### config.mk
export PLATFORM = ihp-sg13g2
export DESIGN_NAME = dmem_responder_flat
export DESIGN_NICKNAME = d
export VERILOG_FILES = /design/src/rtl/dmem_responder_if.sv /design/src/rtl/dmem_responder.sv /design/src/flat_wrapper.sv
export SDC_FILE = /design/constraint.sdc
export NUM_CORES = 2
export LEC_CHECK = 0
export CAP_MARGIN = 20
export CORE_MARGIN = 22
export CORE_UTILIZATION = 35
export DETAILED_ROUTE_END_ITERATION = 10
export DONT_BUFFER_PORTS = 1
export PLACE_DENSITY_LB_ADDON = 0.15
export SYNTH_ARGS = -nofsm -noshare
export SYNTH_HDL_FRONTEND = slang
export SYNTH_SLANG_ARGS = --single-unit
export TNS_END_PERCENT = 10
### constraint.sdc
create_clock -name clk -period 4.4 [get_ports clk]
set_input_delay 0.88 -clock clk [delete_from_list [all_inputs] [get_ports clk]]
set_output_delay 0.88 -clock clk [all_outputs]
set_load 0.05 [all_outputs]
### src/rtl/dmem_responder_if.sv
// rtl/dmem_responder_if.sv - MEM-stage load/store request bus for dmem_responder
interface dmem_responder_if;
  logic        req_valid;
  logic        req_we;
  logic [31:0] req_addr;
  logic [7:0]  req_wdata;
  logic        hit;
  logic [7:0]  rdata;
  logic        busy;
  logic [15:0] miss_count;

  modport master (
    output req_valid, req_we, req_addr, req_wdata,
    input  hit, rdata, busy, miss_count
  );

  modport slave (
    input  req_valid, req_we, req_addr, req_wdata,
    output hit, rdata, busy, miss_count
  );
endinterface

### src/rtl/dmem_responder.sv
// rtl/dmem_responder.sv - 32-byte direct-mapped read cache over a byte backing store
// Loads hit combinationally; misses stall through a fixed-latency REFILL/FILL sequence.
module dmem_responder #(
  parameter int MEM_AW   = 8,
  parameter int MISS_LAT = 4
) (
  input  logic              clk,
  input  logic              reset,
  dmem_responder_if.slave   bus
);
  localparam int DEPTH = 1 << MEM_AW;
  localparam int TW    = MEM_AW - 5;
  localparam int CW    = (MISS_LAT > 1) ? $clog2(MISS_LAT) : 1;

  typedef enum logic [1:0] {
    ST_IDLE,
    ST_REFILL,
    ST_FILL
  } state_t;

  state_t              r_state;
  logic [CW-1:0]       r_cnt;
  logic [15:0]         r_miss_count;
  logic                r_busy;
  logic [MEM_AW-1:2]   r_fill_addr;
  logic [7:0]          r_valid;
  logic [TW-1:0]       r_tag  [8];
  logic [7:0]          r_data [8][4];
  logic [7:0]          r_mem  [DEPTH];

  logic [1:0]          w_off;
  logic [2:0]          w_index;
  logic [TW-1:0]       w_tag;
  logic                w_line_hit;
  logic                w_idle_req;
  logic [2:0]          w_fill_index;
  logic [TW-1:0]       w_fill_tag;
  logic                w_unused_addr;

  assign w_off        = bus.req_addr[1:0];
  assign w_index      = bus.req_addr[4:2];
  assign w_tag        = bus.req_addr[MEM_AW-1:5];
  assign w_line_hit   = r_valid[w_index] && (r_tag[w_index] == w_tag);
  assign w_idle_req   = bus.req_valid && (r_state == ST_IDLE);
  assign w_fill_index = r_fill_addr[4:2];
  assign w_fill_tag   = r_fill_addr[MEM_AW-1:5];
  // High address bits alias onto the backing store and are deliberately dropped.
  assign w_unused_addr = ^bus.req_addr[31:MEM_AW];

  assign bus.hit        = w_idle_req && (bus.req_we || w_line_hit);
  assign bus.rdata      = (w_idle_req && !bus.req_we && w_line_hit) ? r_data[w_index][w_off] : 8'h00;
  assign bus.busy       = r_busy;
  assign bus.miss_count = r_miss_count;

  always_ff @(posedge clk) begin
    if (!reset) begin
      r_state      <= ST_IDLE;
      r_cnt        <= '0;
      r_miss_count <= '0;
      r_busy       <= 1'b0;
      r_fill_addr  <= '0;
      r_valid      <= '0;
      for (int i = 0; i < DEPTH; i++) begin
        r_mem[i] <= i[7:0];
      end
    end else begin
      case (r_state)
        ST_IDLE: begin
          if (bus.req_valid && bus.req_we) begin
            // Write-through; no allocation when the line is absent.
            r_mem[bus.req_addr[MEM_AW-1:0]] <= bus.req_wdata;
            if (w_line_hit) begin
              r_data[w_index][w_off] <= bus.req_wdata;
            end
          end else if (bus.req_valid && !w_line_hit) begin
            r_fill_addr  <= bus.req_addr[MEM_AW-1:2];
            r_cnt        <= CW'(MISS_LAT - 1);
            r_miss_count <= r_miss_count + 16'd1;
            r_busy       <= 1'b1;
            r_state      <= ST_REFILL;
          end
        end
        ST_REFILL: begin
          if (r_cnt == '0) begin
            r_state <= ST_FILL;
          end else begin
            r_cnt <= r_cnt - CW'(1);
          end
        end
        ST_FILL: begin
          for (int k = 0; k < 4; k++) begin
            r_data[w_fill_index][k] <= r_mem[{r_fill_addr, 2'(k)}];
          end
          r_tag[w_fill_index]   <= w_fill_tag;
          r_valid[w_fill_index] <= 1'b1;
          r_busy                <= 1'b0;
          r_state               <= ST_IDLE;
        end
        default: begin
          r_busy  <= 1'b0;
          r_state <= ST_IDLE;
        end
      endcase
    end
  end
endmodule
### src/flat_wrapper.sv
// flat-port wrapper written by rule: the top's interface ports become plain ports
module dmem_responder_flat 
#(
  parameter int MEM_AW   = 8,
  parameter int MISS_LAT = 4
)
  (clk, reset, bus_req_valid, bus_req_we, bus_req_addr, bus_req_wdata, bus_hit, bus_rdata, bus_busy, bus_miss_count);
  dmem_responder_if bus_i ();
  input  logic clk;
  input  logic reset;
  input wire logic [$bits(bus_i.req_valid)-1:0] bus_req_valid;
  input wire logic [$bits(bus_i.req_we)-1:0] bus_req_we;
  input wire logic [$bits(bus_i.req_addr)-1:0] bus_req_addr;
  input wire logic [$bits(bus_i.req_wdata)-1:0] bus_req_wdata;
  output wire logic [$bits(bus_i.hit)-1:0] bus_hit;
  output wire logic [$bits(bus_i.rdata)-1:0] bus_rdata;
  output wire logic [$bits(bus_i.busy)-1:0] bus_busy;
  output wire logic [$bits(bus_i.miss_count)-1:0] bus_miss_count;
  assign bus_i.req_valid = bus_req_valid;
  assign bus_i.req_we = bus_req_we;
  assign bus_i.req_addr = bus_req_addr;
  assign bus_i.req_wdata = bus_req_wdata;
  assign bus_hit = bus_i.hit;
  assign bus_rdata = bus_i.rdata;
  assign bus_busy = bus_i.busy;
  assign bus_miss_count = bus_i.miss_count;
  dmem_responder #(.MEM_AW(MEM_AW), .MISS_LAT(MISS_LAT)) u_core (.clk(clk), .reset(reset), .bus(bus_i));
endmodule
**Word-level counts from Yosys, hierarchy flattened**

Memories as Yosys holds them, arrays and structs flattened. A register that Yosys moved wholly into a read port is not among the register bits.
Index checks and enable logic that the tools add are counted.

- Input port bits: 44
- Memories: 3
- Memory bits (read-only): 0
- Bits in writable memories: 2328
- Output and inout bits: 26
- Register bits after elaboration: 35
- Latch bits: 0

Memories:

| memory | words | width | read ports | clocked after Yosys merged registers in | wr ports | RTL line | source |
|---|---|---|---|---|---|---|---|
| u_core.r_mem | 256 | 8 | 4 | 4 | 256 | dmem_responder.sv:29 | `logic [7:0] r_mem [DEPTH];` |
| u_core.r_data | 8 | 32 | 1 | 0 | 1 | dmem_responder.sv:28 | `logic [7:0] r_data [8][4];` |
| u_core.r_tag | 8 | 3 | 1 | 0 | 1 | dmem_responder.sv:27 | `logic [TW-1:0] r_tag [8];` |

- Mux-type cells: 48
- Add/sub/neg operators: 2
- $mul: 0
- Reduce and logical (&&, ||, !) cells: 21
- Bitwise gates (word level): 4
- Divide/modulo/power cells: 0
- Equal/unequal tests: 7
- Shift-type cells: 0
- Order comparisons: 5

Operators by type and width:

| cell | count |
|---|---|
| $mux 8 | 14 |
| $mux 32 | 3 |
| $reduce_or 32->1 | 1 |
| $mux 1 | 17 |
| $add 16x1->16 const B | 1 |
| $bmux 8 s2 | 1 |
| $demux 8 s2 | 1 |
| $mux 2 | 6 |
| $logic_and 1x1->1 | 9 |
| $reduce_and 3->1 | 3 |
| $lt 3x4->1 const B | 2 |
| $or 8x8->8 | 1 |
| $pmux 2 s2 | 2 |
| $reduce_or 8->1 | 1 |
| $ne 2x2->1 const B | 3 |
| $logic_not 2->1 | 2 |
| $reduce_and 4->1 | 1 |
| $bmux 1 s3 | 1 |
| $demux 1 s3 | 1 |
| $eq 3x3->1 | 1 |
| $ge 3x1->1 const B | 1 |
| $ge 3x3->1 const B | 1 |
| $lt 3x1->1 const B | 1 |
| $mux 3 | 1 |
| 10 further kinds | 12 |

**Logic depth before layout (Yosys ltp)**

- Depth after elaboration: 9
- Mapped depth: 14

**Least setup slack after synthesis**

No wires, ideal clock.

- Path kind: input to output
- Start: input port bus_req_addr[3]
- End: output port bus_rdata[2]
- Setup slack: 1.208 ns
- Path buffers: 4
- Cell stages on the path: 11
- Data required time: 3.520 ns
- Arrival time: 2.312 ns
- Path through: buf_16 -> mux2_1 -> mux4_1 -> xor2_1 -> a221oi_1 -> buf_2 -> and3_1 -> buf_2 -> nand3_1 -> buf_2 -> a21oi_1

- Cells in the longest elaborated chain, start to end: 5
- Elaborated cells between the ends (all ways): 11

Ends and longest elaborated chain:

| item | RTL line | source |
|---|---|---|
| start: declaration | flat_wrapper.sv:13 | `input wire logic [$bits(bus_i.req_addr)-1:0] bus_req_addr;` |
| $mem_v2 8x32 (tied with other cells) | n/a |  |
| $bmux 8 s2 (tied with other cells) | dmem_responder.sv:51 | `assign bus.rdata = (w_idle_req && !bus.req_we && w_line_hit) ? r_data[w_index][w_off] : 8'h00;` |
| $mux 8 (implied by the code) or $logic_and 1x1->1 (tied branches) | dmem_responder.sv:51, dmem_responder.sv:43 |  |
| $mux 8 (implied by the code) or $logic_and 1x1->1 (tied branches) | dmem_responder.sv:51 |  |
| $mux 8 (*) | dmem_responder.sv:51 |  |
| end: declaration | flat_wrapper.sv:16 | `output wire logic [$bits(bus_i.rdata)-1:0] bus_rdata;` |

Mark *: on every way between the ends. The rest lies on a longest branch, timed or not. The select of a mux whose other input is x is not followed.

**Final worst setup path**

- Start: input port bus_req_addr[3]
- End: output port bus_rdata[3]

The elaborated chain is that of the path after synthesis.

==> metrics list <==
- Antenna violations before repair: 6
- Outcome: finished, violations left
- After clock tree synthesis, the setup repair step added 0 buffers.
- In this run, the number of DRC markers left after iteration 0 of detailed routing was between 5,000 and 6,000.
- Count of cells resized by post-cts repair: 0
* R2R setup slack: a little over 700 ps
- Metal2 layer wirelength in the final routing: 283,000 um
- Global routing finished with a remaining overflow of 0.
- Of the cells placed in the final design, the portion with a size suffix greater than 1 is 0.0374.
- Final slew viol count: 0
* Number of placed cells counting well taps: roughly 14,000
- Worst clock skew: 21.3 ps
- STA puts the critical path data required time at roughly 3500 ps.
- Dividing the final minimum period by the clock period gives 0.864.
- Peak supply drop: around 4.6 mV
- Once detailed placement completed, the half-perimeter wirelength came to around 420,000 um.
- Worst min path class: flip-flop to flip-flop
- The final reports fail on fanout limit.
- Sequential fraction of the synthesis area: 0.531
- The critical path is of the primary input to output port type.
* Horizontal die dimension: between 800 and 900 um
- Max-slew headroom at the worst pin: 0.439
* Number of global-route vias before repair: slightly above 90,000
* Wire length of the first global-routing pass: about 800,000 um
- After floorplanning, the core was divided into around 210 placement rows.
- Subtracting the final worst setup slack from the clock period gives 3800 ps.
* Total routed wirelength: between 500,000 and 600,000 um
- Pin placement for this block handled 70 I/O pins.
* Sink count of the clock tree: roughly 2,400
- Number of routed nets with antenna violations: 0
- Summed over all failing endpoints, the final setup total negative slack is 0 ps.
* Pin count of the biggest net entering global routing: 196
* Tightest hold margin: 284 ps
- OpenSTA, run right after detailed placement, puts the worst setup slack at around 310 ps.
- Dividing the detail-routed wire length by the instance count gives roughly 40 um.
- The critical path goes through nor2b_2 -> nand3b_1 -> and4_1 -> a221oi_1 -> and3_1 -> nand3_1 -> buf_1 -> a21oi_1 -> buf_4.
- Count of yosys warnings during synthesis: 1
- Final instance area: around 250,000 um2
- The core region is around 620,000 um2.
* Sort of element at the start of the critical path: primary input
- Routed length on Metal3: ~260,000 um
- TritonCTS built the clock tree.
- In this run the power density over the cells is around 200 nW/um2.
* Finished Layout Cells: approximately 14,000
- Starting Density: 0.352
- Least-Margin Pin Slew: about 1400 ps
- Area of the die: slightly below 700,000 um2
* Worst-case clock buffer depth: 4
* Cell with the biggest individual delay on the critical path: nor2b_2
- Timing would allow up to approximately 260 MHz.
- Leakage power: between 20,000 and 25,000 nW
* Max H-tree Level: 6
- Placement Cell Area: ~230,000 um2
* Reported max-cap violation count: 0
* Vertical die dimension: approximately 830 um
* Worst path setup slack after routing: around 600 ps
- Final Hold Viols: 0
* Type of element capturing the critical path: output port
- In the detailed route, the total length drawn on Metal4 is around 20,000 um.
- At the end of routability-driven placement, the weighted congestion stood at 0.462.
- The design draws between 50 and 60 mW.
- Setup violations remaining at the end of the flow were counted as 0.
* Max layer used: Metal5
- Unrepaired setup endpoints after global routing: no
- The routed layout has ~90,000 vias.
- The max-fanout violation count is 5.
- From synthesis to final layout, the design area changed by 13.5%.
- Post-synthesis cell type count: 41
- Count of state elements after synthesis: between 2,000 and 2,500
- I/O Buffers: 0
- Number of buffers created by CTS: approximately 370
* DRC violation count after routing: 0
- Clock-pin slew was measured on the worst setup and hold paths at approximately 20 ps.
* Number of buffers inserted for hold repair after clock tree synthesis: 0
* Synthesized area divided by synthesized cell count: between 15 and 20 um2
* Netlist Area Pre-Place: about 220,000 um2
- For this floorplan the total number of well-tap instances is 0.
- Final-stage net count: between 10,000 and 15,000
- Detail-routed via count per cell: roughly 6.3
* Synth Instances: 11,430
- Router iterations before antenna repair: 5
* Overall Global Routing Usage: 0.102
- Critical path's largest stage delay: roughly 350 ps
* Insertion delay of the later-clocked pin in the worst-skew pair: 510 ps
* Final Util: 0.400
- The cell sitting at the root of the clock tree is a buf_16.
- For the worst setup path, the data arrival time is roughly 3000 ps.
- CP max FO: 90
per-layer routing:
layer   vias to the layer above  global-route usage
Metal5                        -            0.000855
Metal4                       58             0.00411
Metal3                     1942               0.173
Metal2                    43021               0.234
Metal1                    45314                   -
critical path, delay by kind of cell:
kind,cells,cell delay (ps)
AND/OR/NAND/NOR,5,1150
buffers and inverters,2,390
AO/OA/AOI/OAI,2,430
power by group:
part | switching (mW) | total [mW] | internal [mW]
Clock | 6.94 | 19.8 | 12.9
Combinational | 1.33 | 2.23 | 0.901
Sequential | 0.0822 | 28.2 | 28.1
Total | 8.36 | 50.2 | 41.8
cell families after synthesis:
kind of cell              share of synthesized area
AOI/OAI and AO/OA                             0.102
other                                     0.0000332
DFF                                           0.531
xor gates and xnor gates                   0.000133
muxes                                         0.138
and+or+nand+nor                               0.149
buffers and inverters                        0.0801
cells in the mapped netlist (all sizes together):
cell | instances | share of area
tiehi | 1 | 0.000033
or4 | 1 | 0.000066
a21oi | 1093 | 0.045
xor2 | 1 | 0.000066
buf | 1458 | 0.079
nor4 | 23 | 0.0012
nand4 | 23 | 0.0011
or3 | 4 | 0.00023
and3 | 3 | 0.00017
a22oi | 41 | 0.0020
o21ai | 1154 | 0.048
nor3 | 700 | 0.029
mux2 | 377 | 0.031
nor2 | 1055 | 0.035
nand2b | 96 | 0.0041
and4 | 6 | 0.00040
nand3 | 218 | 0.0090
mux4 | 610 | 0.11
nor2b | 34 | 0.0014
nand2 | 1914 | 0.064
and2 | 58 | 0.0024
a221oi | 77 | 0.0051
a21o | 34 | 0.0020
or2 | 17 | 0.00071
xnor2 | 1 | 0.000066
inv | 53 | 0.0014
nand3b | 9 | 0.00052
dfrbpq | 2369 | 0.53
cell usage in the layout, fill, tap and decap left out, types with 32 or more instances in the layout:
| cell | instances |
|---|---|
| nor2b_1 | 32 |
| nand3_1 | 218 |
| tiehi | 2369 |
| a21o_1 | 34 |
| buf_16 | 390 |
| a21oi_1 | 1091 |
| o21ai_1 | 1154 |
| antennanp | 158 |
| nor3_1 | 698 |
| inv_1 | 50 |
| mux4_1 | 610 |
| buf_2 | 91 |
| nor2_1 | 1053 |
| mux2_1 | 377 |
| dfrbpq_1 | 2369 |
| and2_1 | 58 |
| nand2_1 | 1913 |
| a221oi_1 | 77 |
| buf_1 | 1345 |
| a22oi_1 | 41 |
| nand2b_1 | 91 |
sequential cells by signal, indices dropped and copies added (netlist names), named ones only:
register               cells
u_core.r_mem            2048
u_core.r_data            256
u_core.r_tag              24
u_core.bus.miss_count     16
u_core.r_valid             8
u_core.r_fill_addr         6
u_core.r_cnt               2
u_core.r_state             2
u_core.bus.busy            1
final timing paths:
| path | startpoint | endpoint | cells after the start |
|---|---|---|---|
| worst max-delay path | bus_req_addr[3] | bus_rdata[3] | 9 |
| worst min-delay path | u_core.r_data[4][30] | u_core.r_data[4][30] | 2 |
| worst max register to register | u_core.r_state[1] | u_core.r_mem[33][6] | 11 |
| worst min register to register | u_core.r_data[4][30] | u_core.r_data[4][30] | 2 |
cell type report:
cell class                 instances  area, um2
fill                           37604     373000
sequential                      2369     116000
multi-input combinational       7549      85100
clock buffer                     390      17700
tie                             2369      17200
timing repair buffer            1466      11100
antenna                          158        860
inverter                          53        296
clock inverter                     1       5.44
(Power assumes the default switching activity.)
